### config.mk
export PLATFORM = asap7
export DESIGN_NAME = hamming_enc_sched
export DESIGN_NICKNAME = d
export VERILOG_FILES = /design/src/rtl/hamming_enc_sched.sv
export SDC_FILE = /design/constraint.sdc
export NUM_CORES = 1
export LEC_CHECK = 0
export BUFFER_PORTS_ARGS = -buffer_cell BUFx2_ASAP7_75t_R
export CELL_PAD_IN_SITES_DETAIL_PLACEMENT = 0
export CELL_PAD_IN_SITES_GLOBAL_PLACEMENT = 1
export CORE_MARGIN = 1
export CORE_UTILIZATION = 45
export CORNER = WC
export CTS_CLUSTER_SIZE = 16
export DETAILED_ROUTE_END_ITERATION = 10
export GPL_TIMING_DRIVEN = 0
export PLACE_DENSITY_LB_ADDON = 0.1
export SETUP_SLACK_MARGIN = 20.0
export SYNTH_ARGS = -nofsm -noshare
export SYNTH_HDL_FRONTEND = slang
export SYNTH_SLANG_ARGS = --single-unit
### constraint.sdc
# times in ps, capacitances in fF
create_clock -name clk -period 500 [get_ports clk]
set_input_delay 25 -clock clk [delete_from_list [all_inputs] [get_ports clk]]
set_output_delay 25 -clock clk [all_outputs]
set_load 1 [all_outputs]
### src/rtl/hamming_enc_sched.sv
// Round-robin front end that shares one serial Hamming(7,4) encoder between two
// nibble requesters and returns each codeword tagged with its source.
module hamming_enc_sched #(
    parameter int ENC_LAT = 1
) (
    input  logic       clk,
    input  logic       reset,
    input  logic       req0,
    input  logic [3:0] data0,
    output logic       ack0,
    input  logic       req1,
    input  logic [3:0] data1,
    output logic       ack1,
    output logic       enc_data,
    output logic       enc_write,
    input  logic [6:0] enc_code,
    output logic [6:0] code_out,
    output logic       code_src,
    output logic       code_valid,
    input  logic       code_ready,
    output logic       busy
);

    // Handshake: code_out/code_src are held while code_valid=1 and the word
    // is consumed on a rising edge where code_valid=1 and code_ready=1.
    typedef enum logic [1:0] {S_IDLE, S_SHIFT, S_WAIT, S_OUT} state_t;

    localparam logic [2:0] LAT_LAST = 3'((ENC_LAT == 0) ? 0 : ENC_LAT - 1);

    state_t     r_state;
    state_t     w_state_nxt;
    logic [1:0] r_cnt;
    logic [1:0] w_cnt_nxt;
    logic [2:0] r_wcnt;
    logic [2:0] w_wcnt_nxt;
    logic [3:0] r_buf;
    logic [3:0] w_buf_nxt;
    logic       r_src;
    logic       w_src_nxt;
    logic       r_last_grant;
    logic       w_last_nxt;
    logic       r_ack0;
    logic       w_ack0_nxt;
    logic       r_ack1;
    logic       w_ack1_nxt;
    logic       r_enc_data;
    logic       w_enc_data_nxt;
    logic       r_enc_write;
    logic       w_enc_write_nxt;
    logic [6:0] r_code_out;
    logic [6:0] w_code_out_nxt;
    logic       r_code_src;
    logic       w_code_src_nxt;
    logic       r_code_valid;
    logic       w_code_valid_nxt;
    logic       r_busy;
    logic       w_busy_nxt;
    logic       w_capture;
    logic       w_any;
    logic       w_gnt0;
    logic       w_gnt1;

    // A tie goes to whichever requester was not served last.
    assign w_any  = req0 | req1;
    assign w_gnt1 = req1 & (~req0 | ~r_last_grant);
    assign w_gnt0 = req0 & ~w_gnt1;

    always_ff @(posedge clk or negedge reset) begin
        if (!reset) begin
            r_state <= S_IDLE;
        end else begin
            r_state <= w_state_nxt;
        end
    end

    always_comb begin
        w_state_nxt = r_state;
        case (r_state)
            S_IDLE:  if (w_any) w_state_nxt = S_SHIFT;
            S_SHIFT: begin
                if (r_cnt == 2'd3) begin
                    w_state_nxt = (ENC_LAT == 0) ? S_OUT : S_WAIT;
                end
            end
            S_WAIT:  if (r_wcnt == LAT_LAST) w_state_nxt = S_OUT;
            S_OUT:   if (code_ready) w_state_nxt = S_IDLE;
            default: w_state_nxt = S_IDLE;
        endcase
    end

    always_comb begin
        w_ack0_nxt       = 1'b0;
        w_ack1_nxt       = 1'b0;
        w_enc_write_nxt  = 1'b0;
        w_enc_data_nxt   = 1'b0;
        w_cnt_nxt        = r_cnt;
        w_wcnt_nxt       = r_wcnt;
        w_buf_nxt        = r_buf;
        w_src_nxt        = r_src;
        w_last_nxt       = r_last_grant;
        w_code_out_nxt   = r_code_out;
        w_code_src_nxt   = r_code_src;
        w_code_valid_nxt = r_code_valid;
        w_capture        = 1'b0;
        case (r_state)
            S_IDLE: begin
                if (w_any) begin
                    w_buf_nxt       = w_gnt1 ? data1 : data0;
                    w_src_nxt       = w_gnt1;
                    w_last_nxt      = w_gnt1;
                    w_ack0_nxt      = w_gnt0;
                    w_ack1_nxt      = w_gnt1;
                    w_enc_write_nxt = 1'b1;
                    w_enc_data_nxt  = w_buf_nxt[3];
                    w_cnt_nxt       = 2'd0;
                end
            end
            S_SHIFT: begin
                if (r_cnt != 2'd3) begin
                    // r_cnt names the bit on the wire now; queue up the next one.
                    w_enc_write_nxt = 1'b1;
                    w_enc_data_nxt  = r_buf[2'd2 - r_cnt];
                    w_cnt_nxt       = r_cnt + 2'd1;
                end else begin
                    w_wcnt_nxt = 3'd0;
                    w_capture  = (ENC_LAT == 0);
                end
            end
            S_WAIT: begin
                if (r_wcnt == LAT_LAST) begin
                    w_capture = 1'b1;
                end else begin
                    w_wcnt_nxt = r_wcnt + 3'd1;
                end
            end
            S_OUT: begin
                if (code_ready) w_code_valid_nxt = 1'b0;
            end
            default: ;
        endcase
        if (w_capture) begin
            w_code_out_nxt   = enc_code;
            w_code_src_nxt   = r_src;
            w_code_valid_nxt = 1'b1;
        end
    end

    assign w_busy_nxt = (w_state_nxt != S_IDLE);

    always_ff @(posedge clk or negedge reset) begin
        if (!reset) begin
            r_cnt        <= 2'd0;
            r_wcnt       <= 3'd0;
            r_buf        <= 4'd0;
            r_src        <= 1'b0;
            r_last_grant <= 1'b1;
            r_ack0       <= 1'b0;
            r_ack1       <= 1'b0;
            r_enc_data   <= 1'b0;
            r_enc_write  <= 1'b0;
            r_code_out   <= 7'd0;
            r_code_src   <= 1'b0;
            r_code_valid <= 1'b0;
            r_busy       <= 1'b0;
        end else begin
            r_cnt        <= w_cnt_nxt;
            r_wcnt       <= w_wcnt_nxt;
            r_buf        <= w_buf_nxt;
            r_src        <= w_src_nxt;
            r_last_grant <= w_last_nxt;
            r_ack0       <= w_ack0_nxt;
            r_ack1       <= w_ack1_nxt;
            r_enc_data   <= w_enc_data_nxt;
            r_enc_write  <= w_enc_write_nxt;
            r_code_out   <= w_code_out_nxt;
            r_code_src   <= w_code_src_nxt;
            r_code_valid <= w_code_valid_nxt;
            r_busy       <= w_busy_nxt;
        end
    end

    assign ack0       = r_ack0;
    assign ack1       = r_ack1;
    assign enc_data   = r_enc_data;
    assign enc_write  = r_enc_write;
    assign code_out   = r_code_out;
    assign code_src   = r_code_src;
    assign code_valid = r_code_valid;
    assign busy       = r_busy;

endmodule

==> reports/metrics.yaml, run 1 <==
outcome:
  status: "finished clean"
sta:
  rsz0062_at_grt: "false"
  slew_viol_final: 0
  setup_tns_ps: 0
  clock_skew_ps: 9.16
  slew-limit-headroom: 0.483
  finalHoldViolations: 0
  setup_viol: 0
  hold_ws_ps: 8.49
  worst_slew_pin_slew_ps: 165
  maxClockFrequency_ghz: 2.64
  min_period_over_period: 0.759
  fin_crit_ps: 379
synthesis:
  synth_cells: 134
  yosysUniqueCellTypes: 20
  seq_area_frac_synth: 0.525
  synth_area_um2: 18.8
  avgSynthCellArea_um2: 0.140
  synth_warnings: 1
  ys_ff_latch: 26
floorplanning:
  start_util: 0.471
  die_w_um: 8.46
  ios: 34
  core_area_um2: 39.9
  die_area_um2: 71.6
  row_count: 23
  die_h_um: 8.46
routing:
  wl_m4_um: 30
  drt-m2-wl_um: 127
  ant_nets: 0
  m3_length_um: 170
  drc: 0
  drt_first_pass_iters: 2
  finalWirelength_um: 349
  initialDrtViolationCount: 41
  post_drt_via_cell_ratio: 5.43
  vias: 1451
  routedWlPerCell_um: 1.31
clocking:
  numCtsBuffers: 3
  clkSlewWorstSetupHoldPaths_ps: 64
  root_buffer: "BUFx2"
  ctsLongestPathBuffers: 2
  clock_sinks: 26
  cts_max_level: 1
  postCtsSetupBuffers: 0
  cts_tree: "done"
  clk-insertion-delay-late_ps: 75
final_layout:
  antenna_cells: 0
  layout_common_cells: "BUFx2 (65), INVx1 (27), DFFASRHQNx1 (26), TIEHIx1 (26), AO21x1 (14)"
  utilization: 0.645
  nets: 242
  final_common_cell: "BUFx2"
  syn_to_final_growth_pct: 37.0
  drive_gt1_frac: 0.407
  instances_no_fill: 267
global_routing:
  grt_pass1_wl_um: 562
  grt_max_degree: 26
  grt_use_total: 0.0624
  grt_overflow: 0
  grt_pass1_vias: 1392
placed_design:
  portBuffers: 33
  dp_cells: 238
  hpwl_um: 260
  gp_congestion: 0.498
worst_hold_path:
  hp-class: "in -> async"
critical_path:
  r2r_cells: 5
  worstPathRequired_ps: 551
  cp-end-kind: "flip-flop"
  r2r-end: "code_out[0]$_DFFE_PN0P_"
  crit_family: "flip-flops"
  cp_slowest_cell: "DFFASRHQNx1"
  worstPathBufferInverterCount: 3
  rr_startpoint: "r_state[1]$_DFF_PN0_"
  critPathArrivalTime_ps: 430
  path_cells: "INVx1 > AND5x1 > BUFx6f > BUFx2 > OA21x2"
  cpPeakStageDelay_ps: 125
  rrSetupSlack_ps: 121
  worstSetupPathDepth: 5
  critPathKind: "reg -> reg"
  start_kind: "flip-flop"
  critPathMaxFanout: 10
pwr:
  powerDensity_nw_per_um2: 9080
  max-vdd-ir-drop_uv: 2720
  total_power_uw: 234
  p_leak_uw: 0.230
run:
  cap_viol_max_count: 0
-- repair_timing --
action	in CTS	in global routing
endpoints found under the hold margin	39	5
hold buffers	20	5
resized for setup	0	0
-- metal layers --
layer / GRT usage / vias to the layer above / part of all wire
M2: 0.129 / 773 / 0.36
M4: 0.0210 / 23 / 0.086
M1: - / 578 / -
M6: 0 / 0 / 0
M7: 0 / - / 0
M5: 0.0277 / 0 / 0.060
M3: 0.129 / 77 / 0.49
-- stage by stage --
stage                     setup WS [ps]  cell area, um^2
final                               121             25.7
after global routing                112             25.7
after CTS                           121             25.4
after detailed placement            129             23.6
after global placement              131             23.6
after floorplan                     155             19.9
-- kinds of logic after synthesis --
family,synth area share
buf+inv,0.0939
flops,0.525
compound gates,0.209
simple gates,0.170
other cells,0.00233
-- where the power goes --
| group | switching [uW] | internal, uW | leakage (uW) |
|---|---|---|---|
| Combinational | 55.0 | 65.0 | 0.165 |
| Sequential | 15.7 | 78.0 | 0.0612 |
| Clock | 14.1 | 5.60 | 0.00389 |
| Total | 84.8 | 149 | 0.230 |
-- synthesized netlist by cell type, drive strengths merged --
library cell	n	share of area
NAND2	10	0.047
OAI21	5	0.031
OA21	9	0.049
DFFASRHQN	26	0.52
OAI22	2	0.016
BUF	6	0.031
TIEHI	1	0.0023
AND2	4	0.019
NOR2	7	0.033
OR4	1	0.0054
AO21	16	0.076
AND5	1	0.0062
AO32	1	0.0062
OR2	2	0.0093
OR3	5	0.023
AND3	6	0.028
OA211	5	0.031
INV	27	0.063
-- layout make-up --
cell class	count	area (um^2)
Sequential cell	26	9.86
Tap cell	46	1.34
Timing Repair Buffer	58	4.23
Clock inverter	1	0.0729
Buffer	6	0.583
Clock buffer	3	0.219
Tie cell	26	1.14
Fill cell	234	14.2
Multi-Input combinational cell	74	7.12
Inverter	27	1.18
-- worst reg2reg max path, stage by stage (launching register included) --
cell	delay [ps]
DFFASRHQNx1	125
INVx1	29
AND5x1	64
BUFx6f	39
BUFx2	57
OA21x2	44
-- sequential cells by signal, indices dropped and copies added, names as in the netlist --
register and cells:
ack0 1, ack1 1, busy 1, code_out 7, code_src 1, code_valid 1, enc_data 1, enc_write 1
r_buf 3, r_cnt 2, r_last_grant 1, r_src 1, r_state 2, r_wcnt 3
-- worst max path at each step --
stage                         startpoint                      end
finish              r_state[1]$_DFF_PN0_  code_out[0]$_DFFE_PN0P_
global route        r_state[1]$_DFF_PN0_     code_src$_DFFE_PN0P_
CTS                 r_state[1]$_DFF_PN0_     code_src$_DFFE_PN0P_
detailed placement  r_state[1]$_DFF_PN0_     code_src$_DFFE_PN0P_
global placement    r_state[1]$_DFF_PN0_  code_out[3]$_DFFE_PN0P_
floorplan           r_state[0]$_DFF_PN0_           busy$_DFF_PN0_
No activity file was read; power rests on OpenSTA's default activity.
==> inputs of run 2 (changes only) <==
Settings changed: CORE_UTILIZATION 45 to 42.
Clock period 500 ps to 370 ps, I/O delays scaled along.
==> run 2 against run 1 <==
Combinational power rose by 49%. Critical endpoint is now r_state[0]$_DFF_PN0_. Final cell count rose by 3.4%. Final area rose by 2.4%. Sequential power rose by 29%. Die area rose by 5.4%. Count of clock-buffer cells in the layout did not move. Non-clock buffer count rose by 8. Via count rose by 1.7%.
==> reports/metrics.yaml, run 2 (synthesis gave the netlist of run 1 again) <==
outcome:
  status: "finished clean"  # unchanged
floorplanning:
  core_area_um2: 43.0  # was 39.9 um^2
  ios: 34  # unchanged
  start_util: 0.436  # was 0.471
  die_h_um: 8.69  # was 8.46 um
  die_w_um: 8.69  # was 8.46 um
  row_count: 24  # was 23
  die_area_um2: 75.4  # was 71.6 um^2
pwr:
  max-vdd-ir-drop_uv: 2580  # was 2720 uV
  p_leak_uw: 0.240  # was 0.230 uW
  powerDensity_nw_per_um2: 12300  # was 9080 nW/um^2
final_layout:
  syn_to_final_growth_pct: 40.4  # was 37.0%
  drive_gt1_frac: 0.430  # was 0.407
  layout_common_cells: "BUFx2 (72), INVx1 (26), DFFASRHQNx1 (26), TIEHIx1 (26), AO21x1 (14)"  # was BUFx2 (65), INVx1 (27), DFFASRHQNx1 (26), TIEHIx1 (26), AO21x1 (14)
  antenna_cells: 0  # unchanged
  final_common_cell: "BUFx2"  # unchanged
  largest_reg_flops: 7  # unchanged
  nets: 250  # was 242
  instances_no_fill: 276  # was 267
run:
  cap_viol_max_count: 0  # unchanged
global_routing:
  grt_overflow: 0  # unchanged
  grt_pass1_vias: 1489  # was 1392
  grt_max_degree: 26  # unchanged
  grt_pass1_wl_um: 622  # was 562 um
  grt_use_total: 0.0631  # was 0.0624
clocking:
  numCtsBuffers: 3  # unchanged
  clk-insertion-delay-late_ps: 72  # was 75 ps
  ctsLongestPathBuffers: 2  # unchanged
  root_buffer: "BUFx2"  # unchanged
  clkSlewWorstSetupHoldPaths_ps: 62  # was 64 ps
  clock_sinks: 26  # unchanged
  cts_max_level: 1  # unchanged
  cts_tree: "done"  # unchanged
sta:
  rsz0062_at_grt: "false"  # unchanged
  setup_tns_ps: 0  # unchanged
  min_period_over_period: 0.924  # was 0.759
  maxClockFrequency_ghz: 2.92  # was 2.64 GHz
  fin_crit_ps: 342  # was 379 ps
  setup_viol: 0  # unchanged
  finalHoldViolations: 0  # unchanged
  setup_ws_ps: 28.1  # was 121 ps
  worst_slew_pin_slew_ps: 166  # was 165 ps
  slew-limit-headroom: 0.481  # was 0.483
  clock_skew_ps: 8.19  # was 9.16 ps
  slew_viol_final: 0  # unchanged
critical_path:
  cpPeakStageDelay_ps: 129  # was 125 ps
  start_kind: "flip-flop"  # unchanged
  cp_slowest_cell: "DFFASRHQNx1"  # unchanged
  crit_path_start: "r_state[0]$_DFF_PN0_"  # was r_state[1]$_DFF_PN0_
  r2r-end: "r_state[0]$_DFF_PN0_"  # was code_out[0]$_DFFE_PN0P_
  rrSetupSlack_ps: 28  # was 121 ps
  path_cells: "OR3x1 > OA211x2 > BUFx6f > OR2x2 > AO21x2"  # was INVx1 > AND5x1 > BUFx6f > BUFx2 > OA21x2
  critPathKind: "reg -> reg"  # unchanged
  worstPathBufferInverterCount: 1  # was 3
  endpoint: "r_state[0]$_DFF_PN0_"  # was code_out[0]$_DFFE_PN0P_
  crit_family: "flip-flops"  # unchanged
  critPathMaxFanout: 5  # was 10
  r2r_cells: 5  # unchanged
  rr_startpoint: "r_state[0]$_DFF_PN0_"  # was r_state[1]$_DFF_PN0_
  worstSetupPathDepth: 5  # unchanged
  cp-end-kind: "flip-flop"  # unchanged
  worstPathRequired_ps: 449  # was 551 ps
  critPathArrivalTime_ps: 421  # was 430 ps
routing:
  drc: 0  # unchanged
  routedWlPerCell_um: 1.34  # was 1.31 um
  vias: 1476  # was 1451
  finalWirelength_um: 371  # was 349 um
  ant_nets: 0  # unchanged
  initialDrtViolationCount: 13  # was 41
  post_drt_via_cell_ratio: 5.35  # was 5.43
  drt_first_pass_iters: 2  # unchanged
placed_design:
  hpwl_um: 262  # was 260 um
  pre_cts_ws_ps: -0.254  # was 129 ps
  portBuffers: 33  # unchanged
  gp_congestion: 0.495  # was 0.498
  dp_cells: 240  # was 238
worst_hold_path:
  hp-class: "in -> reg"  # was in -> async
==> run 2: cell types whose count changed in the layout (fill, tap and decap cells not counted), sizes merged <==
cell / previous run / this run
INV: 28 / 27
BUF: 67 / 75
==> run 2: worst min-delay path, cell delays in order <==
cell and delay [ps]:
BUFx2 23, BUFx2 26, INVx1 12, NAND2x1 12, OA21x2 23
==> run 2: routing by layer <==
metal / up-vias / track usage / wire length (um)
M2: 788 / 0.128 / 135
M4: 28 / 0.0151 / 22
M6: 0 / 0 / 0
M3: 67 / 0.133 / 185
M1: 593 / - / -
M5: 0 / 0.0317 / 28
M7: - / 0 / 0
==> run 2: power by group <==
part | leakage [uW] | internal [uW] | switching [uW]
sequential | 0.0612 | 105 | 15.1
combinational | 0.176 | 95.0 | 83.9
clock | 0.00283 | 6.60 | 17.2
total | 0.240 | 207 | 116
==> run 2: worst min-delay path by stage <==
stage | end | startpoint | slack [ps] | depth (start not counted)
floorplan | r_last_grant$_DFFE_PN1P_ | reset | -24 | 0
global placement | code_out[5]$_DFFE_PN0P_ | enc_code[5] | 55 | 2
detailed placement | code_out[2]$_DFFE_PN0P_ | enc_code[2] | 55 | 2
CTS | r_state[0]$_DFF_PN0_ | code_ready | 1 | 4
global route | code_out[0]$_DFFE_PN0P_ | enc_code[0] | 3 | 5
finish | code_out[3]$_DFFE_PN0P_ | enc_code[3] | 10 | 5
==> run 2: layout make-up <==
class | count | area [um^2]
clock buffer | 3 | 0.219
buffer | 6 | 0.627
multi-input combinational | 74 | 7.12
fill | 234 | 16.7
sequential | 26 | 9.86
tie | 26 | 1.14
timing repair buffer | 66 | 4.81
tap | 48 | 1.40
inverter | 27 | 1.20
==> run 2: timing repair <==
action,in CTS,in global routing
hold buffers,25,1
gates cloned,0,0
setup endpoints to repair,12,6
pin swaps,0,1
setup buffers,6,1
resized for setup,1,2
hold endpoints to repair,43,1
==> run 2: stage by stage <==
stage | utilization | area, um^2 | hold slack, ps | power, uW
4_1_cts | 0.608 | 26.2 | 1.46 | 323
2_1_floorplan | - | 19.9 | -24.3 | 252
3_3_place_gp | 0.550 | 23.7 | 55.1 | 284
5_1_grt | 0.612 | 26.4 | 2.90 | 337
3_5_place_dp | 0.550 | 23.7 | 55.1 | 286
6_report | 0.612 | 26.4 | 9.55 | 323
==> inputs of run 3 (changes only) <==
Settings changed: REMOVE_ABC_BUFFERS from default to 1.
==> run 3 against run 2 <==
Sequential power increased by 5%. Count of clock-buffer cells in the layout increased by 1. Final area increased by 0.66%. Global-route usage shrank 0.14 points. Final cell count fell by 0.72%. Hold slack worse by 6.0 ps. Clock power up 38%. Largest cell class unchanged. Highest routed layer unchanged.
==> reports/metrics.yaml, run 3 (synthesis gave the netlist of run 1 again) <==
pwr:
  max-vdd-ir-drop_uv: 2820  # was 2580 uV
  p_leak_uw: 0.245  # was 0.240 uW
  total_power_uw: 327  # was 323 uW
  powerDensity_nw_per_um2: 12300  # about the same
final_layout:
  nets: 247  # was 250
  layout_common_cells: "BUFx2 (67), INVx1 (27), DFFASRHQNx1 (26), TIEHIx1 (26), AO21x1 (14)"  # was BUFx2 (72), INVx1 (26), DFFASRHQNx1 (26), TIEHIx1 (26), AO21x1 (14)
  drive_gt1_frac: 0.425  # was 0.430
  utilization: 0.617  # was 0.612
  fillCellCount: 246  # was 234
  antenna_cells: 0  # unchanged
  final_common_cell: "BUFx2"  # unchanged
  syn_to_final_growth_pct: 41.3  # was 40.4%
  largest_reg_flops: 7  # unchanged
routing:
  vias: 1464  # was 1476
  routedWlPerCell_um: 1.31  # was 1.34 um
  wl_m4_um: 33  # was 22 um
  drt_first_pass_iters: 4  # was 2
  initialDrtViolationCount: 47  # was 13
  ant_nets: 0  # unchanged
  drt-m2-wl_um: 145  # was 135 um
  post_drt_via_cell_ratio: 5.34  # was 5.35
  finalWirelength_um: 360  # was 371 um
  m3_length_um: 168  # was 185 um
  maxUsedRoutingLayer: "M5"  # unchanged
  drc: 0  # unchanged
floorplanning:
  die_h_um: 8.69  # unchanged
  start_util: 0.436  # unchanged
  ios: 34  # unchanged
  row_count: 24  # unchanged
  core_area_um2: 43.0  # unchanged
  die_area_um2: 75.4  # unchanged
  die_w_um: 8.69  # unchanged
critical_path:
  critPathKind: "reg -> reg"  # unchanged
  cp-end-kind: "flip-flop"  # unchanged
  critPathArrivalTime_ps: 391  # was 421 ps
  rrSetupSlack_ps: 36  # was 28 ps
  critPathMaxFanout: 8  # was 5
  cp_slowest_cell: "DFFASRHQNx1"  # unchanged
  crit_family: "flip-flops"  # unchanged
  cpPeakStageDelay_ps: 130  # was 129 ps
  worstPathRequired_ps: 427  # was 449 ps
  worstPathBufferInverterCount: 1  # unchanged
  path_cells: "INVx1 > OA211x2 > OR2x2 > AO21x2"  # was OR3x1 > OA211x2 > BUFx6f > OR2x2 > AO21x2
  start_kind: "flip-flop"  # unchanged
clocking:
  root_buffer: "BUFx2"  # unchanged
  numCtsBuffers: 3  # unchanged
  clkSlewWorstSetupHoldPaths_ps: 66  # was 62 ps
  ctsLongestPathBuffers: 2  # unchanged
  cts_tree: "done"  # unchanged
  clock_sinks: 26  # unchanged
  cts_max_level: 1  # unchanged
  clk-insertion-delay-late_ps: 75  # was 72 ps
sta:
  slew-limit-headroom: 0.460  # was 0.481
  rsz0062_at_grt: "false"  # unchanged
  worst_slew_pin_slew_ps: 173  # was 166 ps
  finalHoldViolations: 0  # unchanged
  maxClockFrequency_ghz: 3.00  # was 2.92 GHz
  setup_viol: 0  # unchanged
  min_period_over_period: 0.902  # was 0.924
  setup_tns_ps: 0  # unchanged
  clock_skew_ps: 7.35  # was 8.19 ps
  slew_viol_final: 0  # unchanged
  hold_ws_ps: 3.54  # was 9.55 ps
  fin_crit_ps: 334  # was 342 ps
run:
  cap_viol_max_count: 0  # unchanged
global_routing:
  grt_use_total: 0.0618  # was 0.0631
  grt_overflow: 0  # unchanged
  grt_pass1_vias: 1413  # was 1489
  grt_max_degree: 26  # unchanged
  grt_pass1_wl_um: 607  # was 622 um
placed_design:
  gp_congestion: 0.495  # about the same
  hpwl_um: 244  # was 262 um
  portBuffers: 33  # unchanged
worst_hold_path:
  hp-class: "in -> async"  # was in -> reg
outcome:
  status: "finished clean"  # unchanged
run 3: worst min-delay path, stage by stage:
cell   delay, ps
BUFx2         19
BUFx2         23
BUFx2         23
BUFx2         25
BUFx2         28
run 3: what timing repair did:
action / 4_1_cts / 5_1_grt
hold buffers: 26 / 1
pin swaps: 1 / 0
gates resized for setup: 1 / 1
hold endpoints to repair: 44 / 1
setup endpoints to repair: 18 / 6
setup buffers: 6 / 3
run 3: final cells by class:
class / instances / area (um^2) / share of cell area
timing repair buffer: 69 / 5.28 / 0.199
sequential: 26 / 9.86 / 0.371
inverter: 27 / 1.18 / 0.0445
multi-input combinational: 74 / 7.29 / 0.275
tie: 26 / 1.14 / 0.0429
clock buffer: 4 / 0.394 / 0.0148
tap: 48 / 1.40 / 0.0527
run 3: report_power, final:
group	internal, uW	switching, uW
clock network	13.7	19.1
logic	92.2	75.4
registers	105	21.4
total	211	116
run 3: worst paths after layout:
| path | start | endpoint | cells past startpoint |
|---|---|---|---|
| min in group clk | enc_code[0] | code_out[0]$_DFFE_PN0P_ | 5 |
| max in group asynchronous | reset | r_wcnt[0]$_DFFE_PN0P_ | 5 |
| hold reg to reg | code_valid$_DFFE_PN0P_ | code_valid$_DFFE_PN0P_ | 2 |
| setup / recovery | r_state[0]$_DFF_PN0_ | busy$_DFF_PN0_ | 4 |
| setup reg to reg | r_state[0]$_DFF_PN0_ | busy$_DFF_PN0_ | 4 |
| hold / removal | reset | r_last_grant$_DFFE_PN1P_ | 5 |
run 3: stage by stage:
step           instance area (um^2)  worst slack, ps  std cells
6_report                       26.5             36.3        274
2_1_floorplan                  19.3            -86.8        153
3_5_place_dp                   23.1             -135        234
5_1_grt                        26.5             23.4        274
3_3_place_gp                   23.1             -131        234
4_1_cts                        26.2             23.9        270
run 3: metal layers:
metal | vias to the layer above | GRT usage
M7 | - | 0
M6 | 0 | 0
M5 | 0 | 0.0209
M4 | 15 | 0.0227
M3 | 74 | 0.123
M2 | 787 | 0.135
M1 | 588 | -
